===== src/rtl/pipe_pkg.sv =====
// Shared definitions for the elastic pipeline stages: FSM state encoding and
// default payload widths used at the core's stage boundaries.
package pipe_pkg;

  localparam logic [1:0] ST_EMPTY = 2'd0;
  localparam logic [1:0] ST_BUSY  = 2'd1;
  localparam logic [1:0] ST_FULL  = 2'd2;

  localparam int DEF_DATA_W = 32;
  localparam int DEF_CTRL_W = 3;

endpackage


===== src/rtl/pipe_skid_entry.sv =====
// One register slice of the skid buffer: a valid bit plus datapath and control
// payload, with flush clear, load and release controls.
module pipe_skid_entry
  import pipe_pkg::*;
#(
  parameter int DATA_W   = DEF_DATA_W,
  parameter int CTRL_W   = DEF_CTRL_W,
  parameter bit CLR_DATA = 1'b1
) (
  input  logic              clk,
  input  logic              rst,
  input  logic              clear,
  input  logic              load,
  input  logic              drop,
  input  logic [DATA_W-1:0] d_data,
  input  logic [CTRL_W-1:0] d_ctrl,
  output logic              valid,
  output logic [DATA_W-1:0] data,
  output logic [CTRL_W-1:0] ctrl
);

  // Clear outranks load so a flush discards a same-cycle capture; drop only
  // releases the slot and leaves the payload untouched.
  always_ff @(posedge clk or negedge rst) begin
    if (!rst) begin
      valid <= 1'b0;
      data  <= '0;
      ctrl  <= '0;
    end else if (clear) begin
      valid <= 1'b0;
      ctrl  <= '0;
      if (CLR_DATA) data <= '0;
    end else if (load) begin
      valid <= 1'b1;
      data  <= d_data;
      ctrl  <= d_ctrl;
    end else if (drop) begin
      valid <= 1'b0;
    end
  end

endmodule


===== src/rtl/pipe_skid_stage.sv =====
// Elastic pipeline stage built from a main and a skid register slice; the
// main slice always drives the outputs and the skid slice absorbs backpressure.
module pipe_skid_stage
  import pipe_pkg::*;
#(
  parameter int DATA_W   = DEF_DATA_W,
  parameter int CTRL_W   = DEF_CTRL_W,
  parameter bit CLR_DATA = 1'b1
) (
  input  logic              clk,
  input  logic              rst,
  input  logic              i_flush,
  input  logic              i_valid,
  output logic              o_ready,
  input  logic [DATA_W-1:0] i_data,
  input  logic [CTRL_W-1:0] i_ctrl,
  output logic              o_valid,
  input  logic              i_ready,
  output logic [DATA_W-1:0] o_data,
  output logic [CTRL_W-1:0] o_ctrl,
  output logic [1:0]        o_occ
);

  logic [1:0]        state, state_nxt;
  logic              in_xfer, out_xfer;
  logic              main_load, main_drop, skid_load, skid_drop;
  logic              main_valid, skid_valid;
  logic [DATA_W-1:0] main_data, skid_data, main_d_data;
  logic [CTRL_W-1:0] main_ctrl, skid_ctrl, main_d_ctrl;

  assign in_xfer  = i_valid & o_ready;
  assign out_xfer = o_valid & i_ready;

  always_comb begin
    state_nxt = state;
    main_load = 1'b0;
    main_drop = 1'b0;
    skid_load = 1'b0;
    skid_drop = 1'b0;
    case (state)
      ST_EMPTY: begin
        if (in_xfer) begin
          state_nxt = ST_BUSY;
          main_load = 1'b1;
        end
      end
      ST_BUSY: begin
        if (in_xfer && !out_xfer) begin
          state_nxt = ST_FULL;
          skid_load = 1'b1;
        end else if (in_xfer && out_xfer) begin
          main_load = 1'b1;
        end else if (out_xfer) begin
          state_nxt = ST_EMPTY;
          main_drop = 1'b1;
        end
      end
      ST_FULL: begin
        if (out_xfer) begin
          state_nxt = ST_BUSY;
          main_load = 1'b1;
          skid_drop = 1'b1;
        end
      end
      default: state_nxt = ST_EMPTY;
    endcase
    if (i_flush) state_nxt = ST_EMPTY;
  end

  always_ff @(posedge clk or negedge rst) begin
    if (!rst) state <= ST_EMPTY;
    else      state <= state_nxt;
  end

  // Draining a full stage refills main from skid; otherwise main takes the input.
  assign main_d_data = (state == ST_FULL) ? skid_data : i_data;
  assign main_d_ctrl = (state == ST_FULL) ? skid_ctrl : i_ctrl;

  pipe_skid_entry #(
    .DATA_W  (DATA_W),
    .CTRL_W  (CTRL_W),
    .CLR_DATA(CLR_DATA)
  ) u_main (
    .clk   (clk),
    .rst   (rst),
    .clear (i_flush),
    .load  (main_load),
    .drop  (main_drop),
    .d_data(main_d_data),
    .d_ctrl(main_d_ctrl),
    .valid (main_valid),
    .data  (main_data),
    .ctrl  (main_ctrl)
  );

  pipe_skid_entry #(
    .DATA_W  (DATA_W),
    .CTRL_W  (CTRL_W),
    .CLR_DATA(CLR_DATA)
  ) u_skid (
    .clk   (clk),
    .rst   (rst),
    .clear (i_flush),
    .load  (skid_load),
    .drop  (skid_drop),
    .d_data(i_data),
    .d_ctrl(i_ctrl),
    .valid (skid_valid),
    .data  (skid_data),
    .ctrl  (skid_ctrl)
  );

  // Both handshake outputs come straight from slice valid flops, so o_ready
  // never sees i_ready combinationally.
  assign o_valid = main_valid;
  assign o_ready = ~skid_valid;
  assign o_data  = main_data;
  assign o_ctrl  = main_valid ? main_ctrl : '0;
  assign o_occ   = state;

endmodule


===== config.mk =====
export PLATFORM = ihp-sg13g2
export DESIGN_NAME = pipe_skid_stage
export DESIGN_NICKNAME = d
export VERILOG_FILES = /design/src/rtl/pipe_pkg.sv /design/src/rtl/pipe_skid_entry.sv /design/src/rtl/pipe_skid_stage.sv
export SDC_FILE = /design/constraint.sdc
export NUM_CORES = 1
export LEC_CHECK = 0
export BUFFER_PORTS_ARGS = -buffer_cell sg13g2_buf_2
export CAP_MARGIN = 10
export CORE_MARGIN = 20
export CORE_UTILIZATION = 43
export CTS_CLUSTER_DIAMETER = 200
export DETAILED_ROUTE_END_ITERATION = 12
export PLACE_DENSITY = 0.65
export SLEW_MARGIN = 20
export SYNTH_ARGS = -nofsm -noshare
export SYNTH_HDL_FRONTEND = slang
export SYNTH_SLANG_ARGS = --single-unit
export TNS_END_PERCENT = 5

===== constraint.sdc =====
create_clock -name clk -period 2.2 [get_ports clk]
set_input_delay 0.22 -clock clk [delete_from_list [all_inputs] [get_ports clk]]
set_output_delay 0.22 -clock clk [all_outputs]
set_load 0.02 [all_outputs]

==> Yosys cells after proc, flatten, opt, wreduce, memory -nomap -nowiden <==
Index checks and enable logic that the tools add are counted.
{ "word_totals": {"regBits": 74, "out_inout_bits": 39} }
{ "op_classes": {"n_eq_ne": 6, "n_mux": 35, "n_bitwise": 3, "n_reduce_logical": 9} }
{ "ops": {"columns": ["cell", "n"], "rows": [
  ["2-to-1 mux 32 bit", 5],
  ["2-to-1 mux 3 bit", 6],
  ["2-to-1 mux 1 bit", 16],
  ["2-to-1 mux 2 bit", 6],
  ["inequality test 4 bit (second input constant)", 2],
  ["inequality test 3 bit (second input constant)", 2],
  ["case mux 2 bit (3 select lines)", 1],
  ["nonzero test 3 bit", 2],
  ["AND reduction 4 bit", 1],
  ["nonzero test 2 bit", 2],
  ["case mux 1 bit (3 select lines)", 1],
  ["bitwise AND 1 bit", 2],
  ["equality test 2 x 1 -> 1 bit (second input constant)", 1],
  ["equality test 2 bit (second input constant)", 1],
  ["logical AND 1 bit", 2],
  ["zero test 2 bit", 1],
  ["zero test 1 bit", 1],
  ["NOT 1 bit", 1]
]} }

==> Longest topological paths before layout <==
Gate-level depths: netlist (run 1).
{ "logic_depth": {"word_depth": 9, "mapped_depth": 8, "ltp_nobuf": 4} }

==> By module <==
Synthesis (run 1) repeated with hierarchy kept, for this count alone.
{ "unflattened": {"cells_unflattened": 374, "hier_area_um2": 7544.2} }
{ "modules_own_cells": {"columns": ["mod", "instances", "cells_each", "area_per_inst_um2", "seq_area_each_um2"], "rows": [
  ["pipe_skid_entry", 2, 156, 3216.9, 1763.6],
  ["pipe_skid_stage", 1, 62, 1110.4, 98.0]
]} }

==> Least setup slack after synthesis (run 1) <==
Ideal clock, no wire load.
{ "synth_timing": {"path_type": "reg2reg", "startpoint": "reg state[1], in the netlist o_occ[1]", "endpoint": "reg u_main.data[22]", "setup_ns": 0.119, "t_arrival_ns": 1.032, "setup_slack_ns": 1.049, "path_stages_with_launch": 9, "n_path_buf": 4, "path_cell_list": "dfrbpq_1 > nor2b_1 > buf_2 > a22oi_1 > buf_2 > and2_1 > buf_8 > buf_8 > a21o_1"} }
{ "synth_via": {"elab_chain_len": 4} }
{ "synth_lines": {"columns": ["item", "line", "source"], "rows": [
  ["start, declared", "pipe_skid_stage.sv:24", "logic [1:0] state, state_nxt;"],
  ["start signal, assigned", "pipe_skid_stage.sv:72", "else state <= state_nxt;"],
  ["equality test 2 bit", "pipe_skid_stage.sv:40, pipe_skid_stage.sv:76", null],
  ["2-to-1 mux 32 bit", "pipe_skid_stage.sv:76", "assign main_d_data = (state == ST_FULL) ? skid_data : i_data;"],
  ["2-to-1 mux 32 bit", "pipe_skid_entry.sv:33", "end else if (load) begin"],
  ["2-to-1 mux 32 bit", "pipe_skid_entry.sv:29", "end else if (clear) begin"],
  ["end signal, assigned", "pipe_skid_entry.sv:35", "data <= d_data;"],
  ["end, declared", "pipe_skid_entry.sv:18", "output logic [DATA_W-1:0] data,"]
]} }
Parallel ways exist; a longest one is shown, timed or not. The select of a mux whose other input is x is not followed.
A chain may end at the register's enable or synchronous reset.

==> Worst setup path in the final report (run 1) <==
{ "layout_timing": {"startpoint": "reg state[1], in the netlist o_occ[1]", "endpoint": "reg u_main.data[27]"} }
The elaborated chain is that of the path after synthesis.

==> results.md, run 1 <==
* Result of the run: complete, but fails checks
* Failing checks: max-fanout violations
* Switching Share at 19.5%
* CP Max Fanout at 8
* Area growth from synthesis to final layout at 16.7%
* Gate count of the mapped netlist at 421
* Remaining global-route overflow at 0
* TritonCTS clock tree: built
* Total vias in the final route at 3,262
* Shortest period the worst path allows at 1460 ps
* Crit path max-delay cell type: dfrbpq_1
* Maximum clock frequency at 685 MHz
* Overall power consumption at 3.36 mW
* Post-synthesis compound-gate area fraction at 19.4%
* Power per cell area at 401 mW/mm2
* Post-synthesis instance area at 0.00718 mm2
* Num CTS Buffers at 17
* Global-route wire length before repair at 22,900 um
* Cell-internal power at 2.70 mW
* Number of search-and-repair iterations in the first detailed-routing pass at 4
* Top FF cell, synth: dfrbpq_1
* Hold_buf cts at 0
* Worst path top cell family by delay: compound AO/OA/AOI/OAI gates
* Number of warnings printed during yosys synthesis at 1
* Final count of hold timing violations at 0
* Share of cells above drive strength 1 at 28.7%
* Worst slew margin relative to its limit at 84.5%
* Count of instances resized after the clock tree is built at 0
* Overall die width at 169 um
* Overall Global Routing Usage at 7.15%
* IO Pins at 79
* Distinct cells, synth at 24
* Area of the placeable core at 0.0160 mm2
* Delay of the slowest critical-path stage at 250 ps
* Switching Power at 0.656 mW
* Tap cell count at 0
* Row cnt at 33
* Initial standard-cell utilization of the core at 44.8%
* Antenna violations before repair at 0
* Max Buffers Root-to-Sink at 2
* Post-DP HPWL at 11,500 um
* Final setup margin at 739 ps
* Fin Hold WS at 47.8 ps
* Dominant combinational cell family by area after synthesis: simple AND/OR/NAND/NOR gates
* Comb power frac at 13.4%
* Number of fill cells in the layout at 950
* Count of routing violations after the opening detailed-route iteration at 228
* Endpoints failing setup at 0
* Per-cell routed wire length at 26.5 um
* CP required at 2420 ps
* Cell occurring most often along the worst timing path: buf_1
* Count of inserted antenna diode cells at 0
* Final slew viol count at 0
* Avg Vias per Cell at 5.93
* H-tree levels at 4
* DRC violation count after routing at 0
* Total wirelength of the detailed-routed design at 14,600 um
* Seq pwr share at 59.5%
* Xor-xnor portion of the synthesized cell area at 0%
* Min-Delay Path Class: in -> reg
* Nets at 586
* Setup Buffers After CTS at 0
* Total nets after synthesis at 461
* Placed insts at 527
* Largest voltage drop on the vdd net at 0.00479 V
* Die Footprint at 0.0286 mm2
* Number of cells in the finished layout apart from fillers at 550
* Most used standard cell by instance count after synthesis: nand2_1
* Maximum number of pins on one net before global-route repair at 17
* Number of global-route vias before repair at 3,421
* Mean area per synthesized cell at 17.1 um2
* Top post-synthesis cells by count: 114 x nand2_1, 74 x dfrbpq_1, 36 x nor2b_1
* Crit path DAT at 1680 ps
* Worst Setup Start Kind: flop
* Largest cells by area after synthesis: dfrbpq_1 50%, nand2_1 12%, a21oi_2 6.1%, a221oi_1 6.1%, a21o_1 5.1%
* Clock transition at the registers of the reported paths at 30 ps
* Part of the Yosys area used for sequential elements at 50.5%
* Class of the most critical setup path: reg -> reg
* Worst path cell trace: nor2b_1, a22oi_1, buf_1, buf_1, a221oi_1, a21o_1
* Root buffer cell: buf_4
* Gpl congestion at 0.508
* Share of the clock period used by the worst path after layout at 66.4%
* Flip-flop and latch count after synthesis at 74
* Pre-CTS setup slack at 766 ps
* Yosys top cell area share at 50.5%
* Share of synthesized area spent on multiplexers at 1.52%
* Count of antenna-violating nets left after detailed routing at 0
* Top cell type by total area after synthesis: dfrbpq_1
* Pins over their fanout limit at 1
* Total number of clock tree sinks at 74
* Chip Height at 169 um
* Simple logic cell fraction of the synthesized area at 22.6%
* Port bufs at 78
* Power share of the clock group at 27.1%
* Unrepaired setup endpoints after global routing: no
* # Max-Cap Violations at 0
* Buf/Inv on CP at 2
* Setup TNS after final layout at 0 ps
* Clock latency on the worst-skew pair at 330 ps
* Worst Setup End Kind: flop
* Actual slew at the worst max-slew pin at 388 ps
* Clock Skew at 4.70 ps
* Leak pwr at 515 nW
[worst reg2reg max path, delay by kind of cell, from the launching register on]
kind	cells	stage delay, ps
simple gates	1	240
compound gates	3	480
buf+inv	2	380
flops	1	250
[placed cells by master (no fill, tap or decap), drive strengths merged]
master,Yosys,final
nand3,2,2
nand2b,2,2
o21ai,2,2
nor2b,37,37
nor2,1,1
a21oi,44,44
a22oi,1,1
inv,3,9
buf,38,161
and2,6,6
nand4,1,1
mux2,6,6
nand2,144,144
a221oi,30,30
nor4,1,1
dfrbpq,74,74
a21o,29,29
[metrics by stage]
step / cell area [um2] / util, %
after floorplan: 7180 / -
after global placement: 7960 / 49.6
after detailed placement: 7960 / 49.6
after CTS: 8380 / 52.2
after global routing: 8380 / 52.2
final: 8380 / 52.2
[power by group through the flow]
| stage | registers (mW) | logic, mW | clock network, mW |
|---|---|---|---|
| after floorplan | 2.05 | 0.269 | 0 |
| final | 2.00 | 0.450 | 0.911 |
| after global routing | 2.01 | 0.496 | 0.986 |
| after CTS | 2.00 | 0.458 | 0.932 |
| after global placement | 2.02 | 0.451 | 0 |
| after detailed placement | 2.02 | 0.457 | 0 |
[final cells by class]
| type | count | area, um2 | area share [%] |
|---|---|---|---|
| Sequential cell | 74 | 3630 | 43.2 |
| Clock inverter | 6 | 32.7 | 0.390 |
| Inverter | 3 | 16.3 | 0.195 |
| Multi-Input combinational cell | 306 | 3130 | 37.3 |
| Clock buffer | 17 | 392 | 4.68 |
| Timing Repair Buffer | 144 | 1190 | 14.2 |
[routing by layer]
layer	GRT usage [%]	wire length, um	part of all wire, %
Metal2	18.3	7960	55
Metal3	11.2	6370	44
Metal4	0	235	1.6
Metal5	0	0	0
[worst paths after layout]
kind	startpoint	to	slack [ps]	cells past startpoint
min in group asynchronous	rst	u_main.data[23]	260	2
worst min-delay path	i_flush	u_skid.ctrl[0]	50	2
worst max register to register	o_occ[1]	u_main.data[27]	740	6
worst max-delay path	o_occ[1]	u_main.data[27]	740	6
worst min register to register	u_skid.ctrl[0]	u_skid.ctrl[0]	300	2
max in group asynchronous	rst	u_main.data[7]	1460	4
[sequential cells by signal, summed over array words and instances, names as in the netlist]
signal	count
u_main.data	32
o_occ	2
u_skid.ctrl	3
u_skid.data	32
u_main.ctrl	3
u_main.valid	1
u_skid.valid	1
[logic make-up after synthesis]
group           count (synthesis)
compound gates                106
flops                          74
simple gates                  194
buf+inv                        41
mux                             6
Power figures use the tool's default switching activity.
==> inputs of run 2 (changes only) <==
- clock period: 2.2 -> 1.5 ns (I/O delays scaled with it)
==> results.md, run 2 (same netlist as run 1, synthesis figures left out) <==
* Result of the run: complete, but fails checks (unchanged)
* Failing checks: max-fanout violations (unchanged)
* Max Buffers Root-to-Sink at 2 (unchanged)
* Count of inserted antenna diode cells at 0 (unchanged)
* Count of routing violations after the opening detailed-route iteration at 147 (was 228)
* Placed cell area at 0.00807 mm2 (was 0.00796 mm2)
* Clock latency on the worst-skew pair at 340 ps (was 330 ps)
* Largest registers: u_main.data (32), u_skid.data (32) (unchanged)
* Utilization of the core after routing at 56.6% (was 52.2%)
* TritonCTS clock tree: built (unchanged)
* Initial standard-cell utilization of the core at 44.8% (unchanged)
* Antenna violations before repair at 0 (unchanged)
* Endpoints failing setup at 0 (unchanged)
* Unrepaired setup endpoints after global routing: no (unchanged)
* Min-Delay Path Class: in -> async (was in -> reg)
* Total number of clock tree sinks at 74 (unchanged)
* Per-cell routed wire length at 26.2 um (was 26.5 um)
* Area of all placed cells without fillers at 0.00908 mm2 (was 0.00838 mm2)
* Final setup margin at 191 ps (was 739 ps)
* Total wirelength of the detailed-routed design at 15,700 um (was 14,600 um)
* Pins over their fanout limit at 1 (unchanged)
* Worst Setup End Kind: flop (unchanged)
* Maximum number of pins on one net before global-route repair at 17 (unchanged)
* Reg2Reg Setup Slack at 190 ps (was 740 ps)
* Leak pwr at 493 nW (was 515 nW)
* CP Max Fanout at 8 (unchanged)
* Nets at 634 (was 586)
* Tap cell count at 0 (unchanged)
* Clock Skew at 3.86 ps (was 4.70 ps)
* Die Footprint at 0.0286 mm2 (unchanged)
* Top library cells by usage in the layout, fill and taps aside: 114 x nand2_1, 89 x buf_2, 74 x dfrbpq_1 (was 114 x nand2_1, 78 x buf_2, 74 x dfrbpq_1)
* CP required at 1720 ps (was 2420 ps)
* Overall die width at 169 um (unchanged)
* Global-route wire length before repair at 25,200 um (was 22,900 um)
* H-tree levels at 4 (unchanged)
* Root buffer cell: buf_4 (unchanged)
* Worst Setup Start Kind: flop (unchanged)
* Gpl congestion at 0.514 (was 0.508)
* Setup TNS after final layout at 0 ps (unchanged)
* Worst slew margin relative to its limit at 89.4% (was 84.5%)
* Share of cells above drive strength 1 at 28.4% (was 28.7%)
* # Max-Cap Violations at 0 (unchanged)
* Row cnt at 33 (unchanged)
* Number of search-and-repair iterations in the first detailed-routing pass at 4 (unchanged)
* Overall Global Routing Usage at 7.71% (was 7.15%)
* Post-DP HPWL at 11,800 um (was 11,500 um)
* Power per cell area at 554 mW/mm2 (was 401 mW/mm2)
* Area growth from synthesis to final layout at 26.5% (was 16.7%)
* Avg Vias per Cell at 5.94 (was 5.93)
* Total vias in the final route at 3,553 (was 3,262)
* Actual slew at the worst max-slew pin at 267 ps (was 388 ps)
* Final slew viol count at 0 (unchanged)
* Largest voltage drop on the vdd net at 0.0103 V (was 0.00479 V)
* Number of global-route vias before repair at 3,837 (was 3,421)
* Pre-CTS setup slack at 215 ps (was 766 ps)
* Area of the placeable core at 0.0160 mm2 (unchanged)
* Maximum clock frequency at 764 MHz (was 685 MHz)
* Chip Height at 169 um (unchanged)
* Final count of hold timing violations at 0 (unchanged)
* IO Pins at 79 (unchanged)
* DRC violation count after routing at 0 (unchanged)
* Port bufs at 78 (unchanged)
* Clock transition at the registers of the reported paths at 30 ps (about the same)
* Most common cell after layout, fill and taps aside: nand2_1 (unchanged)
* Setup Buffers After CTS at 0 (unchanged)
* Crit path DAT at 1530 ps (was 1680 ps)
* Share of the clock period used by the worst path after layout at 87.3% (was 66.4%)
* Num CTS Buffers at 17 (unchanged)
* Shortest period the worst path allows at 1310 ps (was 1460 ps)
* Remaining global-route overflow at 0 (unchanged)
* Count of antenna-violating nets left after detailed routing at 0 (unchanged)
* Class of the most critical setup path: reg -> reg (unchanged)
[run 2: what timing repair did]
action	4_1_cts	5_1_grt
endpoints found under the hold margin	34	1
hold buffers	35	1
gates resized for setup	0	0
[run 2: critical path, cell delays in order (launching register included)]
cell      delay, ps
dfrbpq_1        250
nor2b_1         180
a22oi_1         120
buf_1           180
buf_1           190
a221oi_1        180
a21o_1          100
[run 2: report_power, final]
| group | switching, mW | total, mW | internal, mW |
|---|---|---|---|
| clock network | 0.542 | 1.36 | 0.816 |
| registers | 0.0581 | 2.94 | 2.88 |
| logic | 0.402 | 0.738 | 0.336 |
| total | 1.00 | 5.03 | 4.03 |
[run 2: layout make-up]
cell class              count  area [um2]
clock buffers              17         392
clock inverters             6        32.7
fillers                   879        6960
inverters                   3        16.3
multi-input cells         306        3130
flip-flops and latches     74        3630
repair buffers            192        1890
[run 2: worst paths after layout]
| path | endpoint | startpoint | depth (start not counted) |
|---|---|---|---|
| worst min-delay path | u_main.data[25] | rst | 1 |
| worst max-delay path | u_main.data[20] | o_occ[1] | 6 |
| worst min register to register | u_skid.data[16] | u_skid.data[16] | 2 |
| worst max register to register | u_main.data[20] | o_occ[1] | 6 |
| max in group asynchronous | u_skid.data[8] | rst | 3 |
| min in group clk | u_main.valid | i_ready | 4 |
[run 2: layer usage]
| metal | routed length, um | part of all wire [%] | global-route usage (%) |
|---|---|---|---|
| Metal2 | 8300 | 53 | 19.7 |
| Metal3 | 7090 | 45 | 12.0 |
| Metal4 | 286 | 1.8 | 0 |
| Metal5 | 0 | 0 | 0 |
[run 2: through the flow]
stage,total power [mW],instances,hold WS [ps]
after floorplan,3.40,421,247
after global placement,3.64,539,286
after detailed placement,3.65,539,294
after CTS,5.06,597,0.371
after global routing,5.21,598,24.9
final,5.03,598,48.9
==> inputs of run 3 (changes only) <==
- GPL_TIMING_DRIVEN: default -> 0
==> results.md, run 3 (same netlist as run 1, synthesis figures left out) <==
* Metal3 WL post-DR at 7900 um (was 7090 um)
* WHS Path Cells at 3
* Number of global-route vias before repair at 3,919 (was 3,837)
* Placed insts at 548 (was 539)
* Final count of hold timing violations at 0 (unchanged)
* Area of the placeable core at 0.0160 mm2 (unchanged)
* Clock transition at the registers of the reported paths at 30 ps (about the same)
* Metal4 wire length at 602 um (was 286 um)
* Seq pwr share at 56.8% (was 58.3%)
* Worst Setup End Kind: flop (unchanged)
* Area growth from synthesis to final layout at 30.4% (was 26.5%)
* Result of the run: complete, but fails checks (unchanged)
* # Max-Cap Violations at 0 (unchanged)
* Pre-CTS setup slack at -384 ps (was 215 ps)
* Area of all placed cells without fillers at 0.00936 mm2 (was 0.00908 mm2)
* Switching Share at 20.4% (was 19.9%)
* Power share of the clock group at 26.5% (was 27.0%)
* Row cnt at 33 (unchanged)
* Remaining global-route overflow at 0 (unchanged)
* Switching Power at 1.05 mW (was 1.00 mW)
* Failing checks: max-fanout violations (unchanged)
* Nets at 648 (was 634)
* Worst slew margin relative to its limit at 88.1% (was 89.4%)
* Overall power consumption at 5.16 mW (was 5.03 mW)
* HP Start: i_flush
* Tap cell count at 0 (unchanged)
* Global-route wire length before repair at 26,900 um (was 25,200 um)
* Share of cells above drive strength 1 at 30.7% (was 28.4%)
* Count of routing violations after the opening detailed-route iteration at 172 (was 147)
* Utilization of the core after routing at 58.3% (was 56.6%)
* Count of antenna-violating nets left after detailed routing at 0 (unchanged)
* Reg2reg start: o_occ[1] (unchanged)
* Class of the most critical setup path: reg -> reg (unchanged)
* Worst Setup Start Kind: flop (unchanged)
* Count of inserted antenna diode cells at 0 (unchanged)
* CP required at 1720 ps (about the same)
* Maximum number of pins on one net before global-route repair at 17 (unchanged)
* Cell-internal power at 4.11 mW (was 4.03 mW)
* Worst Hold Endpoint: u_main.ctrl[0]
* Clock Skew at 4.16 ps (was 3.86 ps)
* Overall Global Routing Usage at 8.36% (was 7.71%)
* Sequential standard cell area at 0.00363 mm2 (about the same)
* Max Buffers Root-to-Sink at 2 (unchanged)
* Post-DP HPWL at 12,900 um (was 11,800 um)
* Min-Delay Path Class: in -> reg (was in -> async)
* Total number of clock tree sinks at 74 (unchanged)
* Number of cell instances on the worst register-to-register path at 9 (was 6)
* Number of cells in the finished layout apart from fillers at 612 (was 598)
* Largest voltage drop on the vdd net at 0.00508 V (was 0.0103 V)
* Clock latency on the worst-skew pair at 330 ps (was 340 ps)
* Avg Vias per Cell at 6.06 (was 5.94)
* Share of the clock period used by the worst path after layout at 95.1% (was 87.3%)
* Reg2Reg Setup Slack at 70 ps (was 190 ps)
* Root buffer cell: buf_4 (unchanged)
* Metal2 Routed Length at 8810 um (was 8300 um)
* Per-cell routed wire length at 28.3 um (was 26.2 um)
* Final setup margin at 73.0 ps (was 191 ps)
* Num CTS Buffers at 17 (unchanged)
* Pins over their fanout limit at 1 (unchanged)
* Maximum clock frequency at 701 MHz (was 764 MHz)
* Antenna violations before repair at 0 (unchanged)
* H-tree levels at 4 (unchanged)
* Endpoint of the most critical register-to-register path: u_main.data[13] (was u_main.data[20])
* Final slew viol count at 0 (unchanged)
* Placed cell area at 0.00824 mm2 (was 0.00807 mm2)
* Power per cell area at 551 mW/mm2 (was 554 mW/mm2)
* Number of fill cells in the layout at 886 (was 879)
* Setup TNS after final layout at 0 ps (unchanged)
* Die Footprint at 0.0286 mm2 (unchanged)
* Number of search-and-repair iterations in the first detailed-routing pass at 4 (unchanged)
* DRC violation count after routing at 0 (unchanged)
* Comb power frac at 16.6% (was 14.7%)
* Total wirelength of the detailed-routed design at 17,400 um (was 15,700 um)
* Endpoints failing setup at 0 (unchanged)
* Chip Height at 169 um (unchanged)
* Initial standard-cell utilization of the core at 44.8% (unchanged)
* Port bufs at 77 (was 78)
* Overall die width at 169 um (unchanged)
* Total vias in the final route at 3,706 (was 3,553)
* Actual slew at the worst max-slew pin at 298 ps (was 267 ps)
* Top library cells by usage in the layout, fill and taps aside: 114 x nand2_1, 91 x buf_2, 71 x dfrbpq_1 (was 114 x nand2_1, 89 x buf_2, 74 x dfrbpq_1)
* Fin Hold WS at 94.1 ps (was 48.9 ps)
* Most common cell after layout, fill and taps aside: nand2_1 (unchanged)
* Crit path launch: o_occ[1] (unchanged)
* Shortest period the worst path allows at 1430 ps (was 1310 ps)
* Largest registers: u_main.data (32), u_skid.data (32) (unchanged)
* Area of the multi-input gates at 0.00313 mm2 (unchanged)
* TritonCTS clock tree: built (unchanged)
* Crit path DAT at 1650 ps (was 1530 ps)
* IO Pins at 79 (unchanged)
* CP Max Fanout at 8 (unchanged)
* Leak pwr at 476 nW (was 493 nW)
* Gpl congestion at 0.503 (was 0.514)
## run 3: cell types whose count changed in the layout (fill, tap and decap cells not counted), sizes merged
| cell | before | now |
|---|---|---|
| buf | 173 | 188 |
| dlygate4sd3 | 36 | 35 |
## run 3: power by group through the flow
stage | clock [mW] | combinational [mW] | sequential, mW
finish | 1.37 | 0.858 | 2.93
detailed placement | 0 | 0.765 | 2.96
CTS | 1.39 | 0.841 | 2.93
floorplan | 0 | 0.394 | 3.01
global route | 1.46 | 0.927 | 2.94
global placement | 0 | 0.706 | 2.96
## run 3: routing by layer
layer,vias up,GRT usage (%),share of wire [%]
Metal1,1871,-,-
Metal2,1739,21.0,51
Metal3,93,13.3,46
Metal4,3,0,3.5
Metal5,-,0,0.19
## run 3: repair_timing
action | in CTS | in global routing
hold buffers | 35 | 0
hold endpoints to repair | 35 | 0
setup buffers | 2 | 4
setup endpoints to repair | 60 | 52
gates resized for setup | 12 | 9
pin swaps | 1 | 4
## run 3: worst max path at each step
stage | endpoint | depth (start not counted)
4_1_cts | u_main.data[23] | 11
5_1_grt | u_main.data[13] | 9
3_3_place_gp | u_main.data[12] | 1
2_1_floorplan | u_main.data[22] | 8
3_5_place_dp | u_main.data[21] | 11
6_report | u_main.data[13] | 9
## run 3: worst max-delay path: stages, from the launching register on
cell	delay, ps
dfrbpq_2	200
nor2b_1	110
buf_2	110
buf_4	130
a22oi_1	70
buf_2	110
buf_2	90
buf_1	160
a221oi_1	220
a21o_1	110
## run 3: area by class of cell
class | count | share of cell area, %
Clock buffer | 17 | 4.19
Sequential cell | 74 | 38.8
Clock inverter | 6 | 0.349
Multi-Input combinational cell | 306 | 33.4
Buffer | 38 | 4.38
Timing Repair Buffer | 168 | 18.7
Inverter | 3 | 0.174
